[src/rtl/pc_fetch_unit.sv]
// Instruction-fetch stage: owns the PC, fetches one word per instruction over a req/ack
// IMEM port, holds it for the decoder and forms the next PC when the instruction retires.
module pc_fetch_unit #(
    parameter logic [31:0] RESET_PC       = 32'h0000_3000,
    parameter int unsigned TIMEOUT_CYCLES = 16
) (
    input  logic        clk,
    input  logic        rstn,
    output logic        imem_req,
    output logic [31:0] imem_addr,
    input  logic        imem_ack,
    input  logic [31:0] imem_rdata,
    output logic [31:0] instr,
    output logic [5:0]  opcode,
    output logic [5:0]  func,
    output logic        instr_valid,
    input  logic        instr_done,
    input  logic [1:0]  PC_sel,
    input  logic        zero,
    input  logic [31:0] rs_data,
    output logic [31:0] pc,
    output logic [31:0] pc_plus4,
    output logic        fetch_err
);

    localparam int unsigned WdW = $clog2(TIMEOUT_CYCLES);
    localparam logic [WdW-1:0] WdLast = WdW'(TIMEOUT_CYCLES - 1);

    typedef enum logic [1:0] {StIdle, StFetch, StIssue, StHalt} state_e;

    state_e         state_q, state_d;
    logic [31:0]    pc_q, pc_d;
    logic [31:0]    instr_q, instr_d;
    logic           valid_q, valid_d;
    logic           err_q, err_d;
    logic [WdW-1:0] wd_q, wd_d;

    logic [31:0] seq_pc;
    logic [31:0] branch_off;
    logic [31:0] next_pc;
    logic        unused_rs_low;

    assign seq_pc     = pc_q + 32'd4;
    assign branch_off = {{14{instr_q[15]}}, instr_q[15:0], 2'b00};
    // jr targets are word-aligned by construction; the dropped bits never raise an error
    assign unused_rs_low = ^rs_data[1:0];

    always_comb begin
        next_pc = seq_pc;
        unique case (PC_sel)
            2'b00: next_pc = seq_pc;
            2'b01: next_pc = zero ? (seq_pc + branch_off) : seq_pc;
            2'b10: next_pc = {seq_pc[31:28], instr_q[25:0], 2'b00};
            2'b11: next_pc = {rs_data[31:2], 2'b00};
        endcase
    end

    always_comb begin
        state_d = state_q;
        pc_d    = pc_q;
        instr_d = instr_q;
        valid_d = valid_q;
        err_d   = err_q;
        wd_d    = wd_q;

        unique case (state_q)
            StIdle: begin
                state_d = StFetch;
            end
            StFetch: begin
                // ack takes priority over a watchdog expiry on the same edge
                if (imem_ack) begin
                    instr_d = imem_rdata;
                    valid_d = 1'b1;
                    state_d = StIssue;
                end else if (wd_q == WdLast) begin
                    err_d   = 1'b1;
                    state_d = StHalt;
                end else begin
                    wd_d = wd_q + 1'b1;
                end
            end
            StIssue: begin
                if (instr_done) begin
                    pc_d    = next_pc;
                    valid_d = 1'b0;
                    wd_d    = '0;
                    state_d = StFetch;
                end
            end
            StHalt: begin
                state_d = StHalt;
            end
        endcase
    end

    always_ff @(posedge clk or negedge rstn) begin
        if (!rstn) begin
            state_q <= StIdle;
            pc_q    <= RESET_PC;
            instr_q <= '0;
            valid_q <= 1'b0;
            err_q   <= 1'b0;
            wd_q    <= '0;
        end else begin
            state_q <= state_d;
            pc_q    <= pc_d;
            instr_q <= instr_d;
            valid_q <= valid_d;
            err_q   <= err_d;
            wd_q    <= wd_d;
        end
    end

    assign imem_req    = (state_q == StFetch);
    assign imem_addr   = pc_q;
    assign instr       = instr_q;
    assign opcode      = instr_q[31:26];
    assign func        = instr_q[5:0];
    assign instr_valid = valid_q;
    assign pc          = pc_q;
    assign pc_plus4    = seq_pc;
    assign fetch_err   = err_q;

endmodule

[config.mk]
export PLATFORM = asap7
export DESIGN_NAME = pc_fetch_unit
export DESIGN_NICKNAME = d
export VERILOG_FILES = /design/src/rtl/pc_fetch_unit.sv
export SDC_FILE = /design/constraint.sdc
export NUM_CORES = 1
export LEC_CHECK = 0
export ABC_CLOCK_PERIOD_IN_PS = 750
export BUFFER_PORTS_ARGS = -buffer_cell BUFx3_ASAP7_75t_R
export CORE_MARGIN = 1
export CORE_UTILIZATION = 39
export CORNER = BC
export DETAILED_ROUTE_END_ITERATION = 8
export PLACE_DENSITY = 0.63
export SLEW_MARGIN = 15
export SYNTH_ARGS = -nofsm -noshare
export SYNTH_HDL_FRONTEND = slang
export SYNTH_SLANG_ARGS = --single-unit
[constraint.sdc]
# times in ps, capacitances in fF
create_clock -name clk -period 750 [get_ports clk]
set_clock_uncertainty 10 [all_clocks]
set_input_delay 150 -clock clk [delete_from_list [all_inputs] [get_ports clk]]
set_output_delay 150 -clock clk [all_outputs]
set_load 1 [all_outputs]
-- Word-level counts from Yosys, hierarchy flattened
Cells that the tools add are included.
W data, S select, Z words.
- register bits: 72
- bits of input ports: 71
- output and inout port bits: 143
- add/sub/neg operators: 3
- equality and inequality tests: 12
- multiplexer cells: 13
- bitwise operators: 1
- reduce and logical (&&, ||, !) cells: 9
- operators with widths (cell ; count):
    $pmux W32 S4 ; 1
    $add A32 B3 Y32 const B ; 1
    $add A32 B32 Y32 ; 1
    $mux W32 ; 1
    $mux W4 ; 3
    $eq A2 B2 Y1 const B ; 4
    $pmux W2 S4 ; 1
    $pmux W4 S2 ; 1
    $mux W2 ; 3
    $ne A2 B2 Y1 const B ; 3
    $reduce_and A2 Y1 ; 3
    $reduce_and A3 Y1 ; 2
    $add A4 B1 Y4 const B ; 1
    $eq A2 B1 Y1 const B ; 2
    $eq A4 B4 Y1 const B ; 1
    $logic_not A2 Y1 ; 2
    $reduce_and A4 Y1 ; 1
    $ne A3 B1 Y1 const B ; 1
    $mux W1 ; 2
    $ne A2 B1 Y1 const B ; 1
    $pmux W1 S2 ; 1
    $reduce_bool A2 Y1 ; 1
    $not A1 Y1 ; 1

-- Longest topological paths before layout
Gate-level depths: netlist (run 1).
- depth in word-level cells: 4
- gate-level depth with buffers: 15

-- Worst setup path after synthesis (run 1)
No wires, ideal clock.
- path kind: register to output
- start point: register pc_q[6], in the netlist imem_addr[6]
- end point: output port pc_plus4[28]
- arrival time: 234.4 ps
- required time: 590.0 ps
- path slack: 355.6 ps
- cell stages (with the launch flop): 9
- buffers on the path: 2
- cell sequence: DFFASRHQNx1 > BUFx3 > OR5x1 > BUFx3 > OR3x2 > OR3x1 > OR3x1 > XNOR2x2 > INVx4
- word-level cells in the longest chain between the ends: 1
- ends and longest elaborated chain (element ; RTL line ; RTL):
    start: declaration ; 32 ; logic [31:0] pc_q, pc_d;
    start signal: assignment ; 107 ; pc_q <= pc_d;
    $add A32 B3 Y32 ; 43 ; assign seq_pc = pc_q + 32'd4;
    end: declaration ; 22 ; output logic [31:0] pc_plus4,
No other way between the ends.

-- Worst setup path in the final report (run 1)
- start point: register pc_q[2], in the netlist imem_addr[2]
- end point: output port pc_plus4[30]
Same word-level chain as after synthesis.

==> results of run 1 <==
## logic make-up (layout without fill, tap and decap cells)
| kind of cell | after synthesis | in the layout | share of synthesized area (%) |
|---|---|---|---|
| fa+ha+maj | 6 | 6 | 0.802 |
| flops | 70 | 70 | 22.8 |
| simple gates | 334 | 334 | 27.5 |
| xor+xnor | 46 | 46 | 6.35 |
| compound gates | 305 | 305 | 30.9 |
| other cells | 2 | 76 | 0.0752 |
| buf+inv | 218 | 333 | 11.6 |
## cell usage in the layout, fill, tap and decap left out, types with 5 or more instances in the layout
master,netlist,routed
BUFx3,12,208
AO21x1,113,113
INVx1,103,103
AND2x2,77,77
DFFASRHQNx1,70,70
TIEHIx1,1,70
NAND2x1,57,57
OA21x2,48,48
XNOR2x2,43,43
OR3x1,42,42
NOR2x1,30,30
AND3x1,28,28
OR4x1,27,27
OAI21x1,20,20
AO221x1,20,20
OA211x2,20,20
AOI21x1,17,17
OR2x2,14,14
AND4x1,12,12
AOI22x1,12,12
AOI211x1,11,11
NOR3x1,10,10
NAND3x1,10,10
OR5x1,9,9
AOI221x1,9,9
BUFx4,0,9
OR3x2,7,7
OA31x2,6,6
AO22x1,6,6
AO32x1,6,6
TIELOx1,1,6
AO211x2,5,5
## Yosys cell counts (6+ instances only)
cell type    number  area [sq um]
AOI22x1          12          1.75
AO221x1          20          2.92
XNOR2x2          43          6.90
OA211x2          20          2.33
AND4x1           12          1.22
OA31x2            6          1.31
NAND3x1          10          1.60
AO22x1            6         0.787
BUFx3            12          1.05
BUFx2            90          6.56
NOR2x1           30          2.62
AO32x1            6         0.700
AND2x2           77          6.74
OR3x1            42          3.67
AOI211x1         11          1.92
OA21x2           48          4.90
OR2x2            14          1.22
NAND2x1          57          4.99
NOR3x1           10          1.60
INVx1           103          4.51
AND3x1           28          2.45
AOI21x1          17          1.98
OR5x1             9          1.05
AOI221x1          9          1.84
AO21x1          113          9.89
OAI21x1          20          2.33
OR4x1            27          2.76
DFFASRHQNx1      70          26.5
OR3x2             7         0.714
## worst register-to-register path, stage delays in order (launching register included)
cell	delay, ps
DFFASRHQNx1	76
OR4x1	70
NOR3x1	74
AND2x2	38
OR3x2	33
AND4x1	23
OA211x2	34
AO21x1	22
AOI22x1	22
OA21x2	28
OR4x1	14
AND4x2	24
## how the worst max path moves through the flow
| stage | start | to | slack (ps) |
|---|---|---|---|
| 3_5_place_dp | imem_addr[2] | pc_plus4[30] | 259 |
| 2_1_floorplan | imem_addr[6] | pc_plus4[28] | 356 |
| 4_1_cts | imem_addr[2] | pc_plus4[30] | 201 |
| 5_1_grt | imem_addr[2] | pc_plus4[30] | 185 |
| 3_3_place_gp | imem_addr[2] | pc_plus4[30] | 260 |
| 6_report | imem_addr[2] | pc_plus4[30] | 195 |
## registers in the layout (all words and copies together), names as in the netlist
| register | count |
|---|---|
| imem_addr | 30 |
| wd_q | 4 |
| instr | 32 |
| instr_valid | 1 |
| fetch_err | 1 |
| state_q | 2 |
## metal layers
metal	wire length, um	GRT usage (%)
M7	0	0
M6	0	0
M5	116	2.68
M4	438	4.30
M3	1530	20.4
M2	1260	25.2
## power by group
part           internal [mW]  total (mW)  switching (mW)
Combinational          0.653        1.25           0.592
Sequential             0.229       0.335           0.106
Clock                 0.0523       0.117          0.0645
## per-stage QoR
stage	util, %	std cells	area [sq um]
after floorplan	-	1055	120
after global placement	45.4	1280	133
after detailed placement	45.4	1280	133
after CTS	46.2	1296	135
after global routing	46.2	1296	135
final	46.2	1296	135
## layout make-up
class | instances | area, sq um
Fill cell | 1655 | 158
Inverter | 109 | 4.90
Clock inverter | 5 | 1.15
Timing Repair Buffer | 208 | 18.2
Sequential cell | 70 | 26.5
Clock buffer | 11 | 1.39
Tie cell | 76 | 3.32
Tap cell | 126 | 3.67
Multi-Input combinational cell | 691 | 76.3
==> impl_metrics.tcl, run 1 <==
set metrics [dict create \
    synthCells 981 \
    cp_num_buf_inv 2 \
    grt_pass1_vias 9278 \
    port_buffers 205 \
    critical-path-slowest-cell "OR4x1" \
    finalCritPeriodShare_pct 74.0 \
    worstPathRequired_ps 590 \
    maxSlewHeadroom_pct 31.2 \
    path_max_fanout 20 \
    fmax_mhz 1800 \
    die_w_um 19.3 \
    min_period_ps 555 \
    diodes 0 \
    final.setup.worst_slack_ps 195 \
    cts_setup_buffers 0 \
    synth-seq-cells 70 \
    min_path_cells 1 \
    max_cap_viol_count 0 \
    endpoint_kind "primary output" \
    worstPathCellList "OR4x1, OR3x2, OR3x1, OR4x1, XNOR2x2, INVx1, BUFx3" \
    place_hpwl_um 2500 \
    slew_viol_final 0 \
    io_pins 214 \
    die_y_um 19.3 \
    viasPerCell 7.90 \
    cts_hold_buf 0 \
    cpPeakStageDelay_ps 83 \
    holdPathEnd "fetch_err" \
    cts_tree "built" \
    irDropWorstVdd_mv 3.22 \
    dieArea_sq_um 371 \
    clock_tree.buffer_depth 2 \
    drc 0 \
    path_common_cell "OR4x1" \
    num_rows 63 \
    overflow 0 \
    reg2regPathDepth 11 \
    synthArstFlopShare_pct 100 \
    cts_sinks 70 \
    cts_buffers 9 \
    synth_warnings 1 \
    cp_top_family "simple AND/OR/NAND/NOR gates" \
    timing.rr.start "imem_addr[2]" \
    core_sq_um 293 \
    rsz0062_at_grt "no" \
    synth_area_per_cell_sq_um 0.119 \
    ant_nets 0 \
    vias 10200 \
    hold_ws_ps 28.2 \
    power_mw 1.70 \
    grt_max_degree 71 \
    fin_setup_tns_ps 0 \
    cts_resized 0 \
    hold_start "fetch_err" \
    min_path_type "flip-flop to flip-flop" \
    yosysSeqAreaShare_pct 22.8 \
    initial_core_util_pct 39.7 \
    cts_root_buf "BUFx4" \
    r2r_slack_ps 269 \
    h-tree-depth 3 \
    p_per_area_nw_per_um2 12500 \
    setup_viol 0 \
    grt_usage_pct 10.7 \
    dr.pass1.iters 4 \
    r2r-end "imem_addr[31]" \
    wl_per_cell_um 2.58 \
    worstSetupPathType "flip-flop to primary output" \
    syn-cell-area_sq_um 116 \
    synthToLayoutAreaGrowth_pct 16.4 \
    gp_congestion 0.608 \
    leakage_nw 78.2 \
    report.final.hold_viol_count 0 \
    arrival_ps 395 \
    clk_pin_slew_worst_paths_ps 22 \
    synth_ff_type "DFFASRHQNx1" \
    worst_slew_pin_slew_ps 220 \
    first_iter_violations 276 \
    crit_cells 7 \
    clk_latency_ps 51 \
    synth_cell_types 52 \
    drive_above_1_share_pct 40.4 \
    startpoint_type "flip-flop" \
    final_nets 1238 \
    status "finished, final reports clean" \
    drt-total-wl_um 3340 \
    grt_pass1_wl_um 4970 \
    pre_cts_slack_ps 259 \
]
Power figures use the tool's default switching activity.
==> run 2, diff against run 1 <==
- ABC_AREA: not set -> 1
- ABC_CLOCK_PERIOD_IN_PS: 750 -> 470
- PLACE_DENSITY: 0.63 -> 0.65
- clock period: 750 -> 470 ps (I/O delays scaled with it)
==> impl_metrics.tcl, run 2 <==
set metrics [dict create \
    status "finished, final reports clean" \
    port_buffers 205 \
    min_period_ps 441 \
    die_y_um 19.4 \
    synthTopCellsByCount "INVx1, NOR2x1, NAND2x1" \
    slew_viol_final 0 \
    fin_setup_tns_ps 0 \
    gp_congestion 0.608 \
    synth_area_leader_cell "DFFASRHQNx1" \
    cts_setup_buffers 0 \
    worstPathRequired_ps 366 \
    synth-seq-cells 70 \
    final_common_cell "BUFx3" \
    leakage_nw 76.5 \
    vias 9648 \
    clk_pin_slew_worst_paths_ps 21 \
    largest_reg_flops 32 \
    synth_ff_type "DFFASRHQNx1" \
    drt-m2-wl_um 1170 \
    min_path_cells 1 \
    hold_ws_ps 27.6 \
    final.setup.worst_slack_ps 28.6 \
    fmax_mhz 2270 \
    cts_root_buf "BUFx4" \
    cts_buffers 9 \
    place_hpwl_um 2550 \
    finalCritPeriodShare_pct 93.9 \
    yosysTopAreaCellShare_pct 22.5 \
    drc 0 \
    final_area_sq_um 138 \
    grt_pass1_vias 8723 \
    r2r-end "imem_addr[26]" \
    holdPathEnd "fetch_err" \
    min_path_type "flip-flop to flip-flop" \
    p_per_area_nw_per_um2 22700 \
    startpoint_type "flip-flop" \
    h-tree-depth 3 \
    overflow 0 \
    synthMostInstantiatedCell "INVx1" \
    synthCells 1012 \
    grt_max_degree 71 \
    syn-cell-area_sq_um 118 \
    path_max_fanout 7 \
    viasPerCell 7.14 \
    reg2regPathDepth 14 \
    synthTopCellsByArea "DFFASRHQNx1, OAI21x1, NOR2x1, NAND2x1, AOI21x1" \
    cts_sinks 70 \
    post-route-util_pct 46.2 \
    routed.top_layer "M5" \
    final-instance-count-excl-fill 1351 \
    num_rows 64 \
    routed-wl-m3_um 1510 \
    synthToLayoutAreaGrowth_pct 17.4 \
    arrival_ps 337 \
    core_sq_um 300 \
    drive_above_1_share_pct 31.5 \
    pre_cts_slack_ps 86.1 \
    final_cell_mix "BUFx3, INVx1, NOR2x1" \
    initial_core_util_pct 39.4 \
    worstSetupPathType "flip-flop to primary output" \
    rsz0062_at_grt "no" \
    wl_per_cell_um 2.35 \
    grt_pass1_wl_um 4770 \
    diodes 0 \
    grt_usage_pct 10.1 \
    dieArea_sq_um 376 \
    dpl_cell_area_sq_um 137 \
    dr_wl_m4_um 378 \
    setup_viol 0 \
    dr.pass1.iters 4 \
    cts_tree "built" \
    irDropWorstVdd_mv 4.47 \
    synth_area_per_cell_sq_um 0.117 \
    hold_start "fetch_err" \
    worst_slew_pin_slew_ps 232 \
    die_w_um 19.4 \
    power_mw 3.14 \
    first_iter_violations 145 \
    dp_cells 1335 \
    report.final.hold_viol_count 0 \
    r2r_slack_ps 79 \
    synthArstFlopShare_pct 100 \
    io_pins 214 \
    yosysSeqAreaShare_pct 22.5 \
    timing.rr.start "imem_addr[2]" \
    synth_warnings 1 \
    drt-total-wl_um 3170 \
    max_cap_viol_count 0 \
    final_nets 1291 \
    clock_tree.buffer_depth 2 \
    cts_resized 0 \
    synth_cell_types 37 \
    maxSlewHeadroom_pct 27.4 \
    cts_hold_buf 0 \
    clk_latency_ps 50 \
    ant_nets 0 \
    endpoint_kind "primary output" \
]
## run 2: cell count changes in the layout (fill, tap and decap cells not counted), moves of 41 or more
| cell | previous run | this run |
|---|---|---|
| OR3x1 | 42 | 1 |
| OAI21x1 | 20 | 81 |
| NOR2x1 | 30 | 104 |
| AND2x2 | 77 | 27 |
| INVx1 | 103 | 150 |
| XNOR2x2 | 43 | 2 |
| AOI21x1 | 17 | 71 |
## run 2: worst max path at each step
stage | start | endpoint | slack [ps]
after floorplan | imem_addr[2] | imem_addr[31] | 118
after global placement | imem_addr[2] | pc_plus4[30] | 88
after detailed placement | imem_addr[2] | pc_plus4[30] | 86
after CTS | imem_addr[2] | pc_plus4[30] | 29
after global routing | imem_addr[2] | pc_plus4[30] | 11
final | imem_addr[2] | pc_plus4[30] | 29
## run 2: cell families (layout without fill, tap and decap cells)
group / Yosys count / after routing / synth area share [%]
AND/OR/NAND/NOR: 337 / 337 / 29.2
AO/OA/AOI/OAI: 308 / 308 / 29.8
buffers and inverters: 244 / 381 / 11.4
flip-flops: 70 / 70 / 22.5
XOR/XNOR: 46 / 46 / 6.31
adder cells (fa/ha/maj): 5 / 5 / 0.680
other: 2 / 76 / 0.0742
## run 2: critical path: stages (launching register included)
cell and delay, ps:
DFFASRHQNx1 62, NOR2x2 27, NAND2x2 30, NOR3x2 37, NAND3x2 33, NOR2x1 22, NAND2x1 23, NAND2x1 13
INVx1 15, BUFx3 16
## run 2: cell type report
class                      count  area, sq um
fill                        1682          161
multi-input combinational    696         77.8
sequential                    70         26.5
timing repair buffer         213         18.6
inverter                     152         6.68
tap                          128         3.73
tie                           76         3.32
clock buffer                  12         1.30
clock inverter                 4        0.365
## run 2: power breakdown
| part | internal [mW] | switching (mW) | leakage (nW) |
|---|---|---|---|
| combinational | 1.08 | 1.40 | 67.0 |
| sequential | 0.382 | 0.115 | 8.25 |
| clock | 0.0709 | 0.0924 | 1.28 |
## run 2: per-layer routing
layer  GRT usage, %  vias to the layer above
M1                -                     3587
M2             22.9                     5264
M3             19.9                      655
M4             3.78                      142
M5             2.72                        0
M6                0                        0
M7                0                        -
==> run 3, diff against run 2 <==
- CELL_PAD_IN_SITES_DETAIL_PLACEMENT: not set -> 1
- CELL_PAD_IN_SITES_GLOBAL_PLACEMENT: not set -> 2
- CORE_UTILIZATION: 39 -> 31
- PLACE_DENSITY: 0.65 -> 0.8
==> impl_metrics.tcl, run 3 (synthesized netlist as in run 2, its figures left out) <==
set metrics [dict create \
    io_pins 214 \
    fin_setup_tns_ps 0 \
    final_nets 1290 \
    port_buffers 205 \
    min_period_ps 449 \
    p_sw_mw 1.63 \
    synthToLayoutAreaGrowth_pct 17.8 \
    die_w_um 21.5 \
    largest_reg_flops 32 \
    initial_core_util_pct 31.6 \
    startpoint_type "flip-flop" \
    hold_start "fetch_err" \
    fmax_mhz 2230 \
    endpoint_kind "primary output" \
    cts_tree "built" \
    cts_sinks 70 \
    leakage_nw 76.6 \
    min_path_type "flip-flop to flip-flop" \
    status "finished, final reports clean" \
    finalCritPeriodShare_pct 95.5 \
    h-tree-depth 3 \
    first_iter_violations 144 \
    clock_tree.buffer_depth 2 \
    p_int_mw 1.54 \
    arrival_ps 345 \
    grt_usage_pct 9.45 \
    path_common_cell "NAND2x1" \
    clockPowerShare_pct 5.5 \
    irDropWorstVdd_mv 4.05 \
    p_seq_share_pct 15.6 \
    p_per_area_nw_per_um2 22800 \
    cts_hold_buf 0 \
    grt_use_m2_pct 21.5 \
    cts_setup_buffers 0 \
    cts_buffers 9 \
    final_cell_mix "BUFx3, INVx1, NOR2x1" \
    maxSlewHeadroom_pct 19.1 \
    place_hpwl_um 2860 \
    grtUsagem4_pct 2.76 \
    post-route-util_pct 37.3 \
    max_cap_viol_count 0 \
    drc 0 \
    final-instance-count-excl-fill 1364 \
    num_rows 71 \
    dp_cells 1348 \
    timing.rr.start "imem_addr[2]" \
    final_area_sq_um 139 \
    dieArea_sq_um 462 \
    swShare_pct 51.4 \
    worst_slew_pin_slew_ps 259 \
    die_y_um 21.5 \
    gp_congestion 0.568 \
    critical-path-slowest-cell "DFFASRHQNx1" \
    grt_pass1_wl_um 5330 \
    use_m3_pct 19.3 \
    dpl_cell_area_sq_um 137 \
    worstSetupPathType "flip-flop to primary output" \
    worstPathCellList "NOR2x2, NAND2x2, NOR3x2, NAND3x2, NOR2x1, NAND2x1, NAND2x1, INVx1, BUFx3" \
    worstPathRequired_ps 366 \
    clk_pin_slew_worst_paths_ps 19 \
    cts_root_buf "BUFx4" \
    report.final.hold_viol_count 0 \
    clk_latency_ps 50 \
    setup.worst_path.start "imem_addr[2]" \
    grt_pass1_vias 9320 \
    cpPeakStageDelay_ps 62 \
    ant_nets 0 \
    rsz0062_at_grt "no" \
    wl_per_cell_um 2.64 \
    power_mw 3.17 \
    overflow 0 \
    final_common_cell "BUFx3" \
    slew_viol_final 0 \
    viasPerCell 7.15 \
    path_max_fanout 7 \
    top_usage_layer "M2" \
    cts_resized 0 \
    drive_above_1_share_pct 31.4 \
    drt-total-wl_um 3600 \
    grt_max_degree 71 \
    combPwrFrac_pct 78.8 \
    diodes 0 \
    setup_viol 0 \
    vias 9752 \
    dr.pass1.iters 4 \
    core_sq_um 373 \
]
## run 3: cell types whose count changed in the layout (fill, tap and decap cells not counted)
cell | before | now
BUFx2 | 2 | 0
BUFx3 | 213 | 211
INVx5 | 1 | 3
BUFx6f | 0 | 1
BUFx8 | 0 | 1
INVx4 | 3 | 2
## run 3: area by class of cell
class                           count  area (sq um)
Tie cell                           76          3.32
Timing Repair Buffer              212          18.6
Clock inverter                      5         0.481
Fill cell                        2410           234
Inverter                          152          6.68
Tap cell                          142          4.14
Sequential cell                    70          26.5
Multi-Input combinational cell    696          77.8
Clock buffer                       11          1.33
## run 3: per-stage QoR
stage / setup WS, ps / hold WS (ps)
4_1_cts: 21.6 / 28.0
6_report: 21.1 / 27.7
2_1_floorplan: 118 / 25.9
3_5_place_dp: 81.5 / 27.8
5_1_grt: 2.80 / 29.5
3_3_place_gp: 84.8 / 27.3
## run 3: routing by layer
| layer | vias to the layer above | wire [um] |
|---|---|---|
| M7 | - | 0 |
| M4 | 141 | 287 |
| M2 | 5475 | 1430 |
| M6 | 0 | 0 |
| M5 | 2 | 130 |
| M3 | 548 | 1760 |
| M1 | 3586 | - |
## run 3: final timing paths
check / slack (ps) / depth (start not counted) / endpoint
hold reg to reg: 28 / 1 / fetch_err
min in group asynchronous: 47 / 1 / instr[10]
setup reg to reg: 74 / 16 / imem_addr[23]
hold / removal: 28 / 1 / fetch_err
setup / recovery: 21 / 9 / pc_plus4[30]
max in group asynchronous: 315 / 1 / imem_addr[13]
## run 3: worst max-delay path, delay by kind of cell (launching register included)
family / cells / cell delay [ps]
simple gates: 7 / 187
buf+inv: 2 / 32
flops: 1 / 62
## run 3: power groups by stage
stage	clock network [mW]	registers, mW	logic, mW
2_1_floorplan	0	0.467	2.03
3_3_place_gp	0	0.502	2.50
3_5_place_dp	0	0.503	2.51
4_1_cts	0.180	0.497	2.52
5_1_grt	0.187	0.504	2.62
6_report	0.176	0.496	2.50
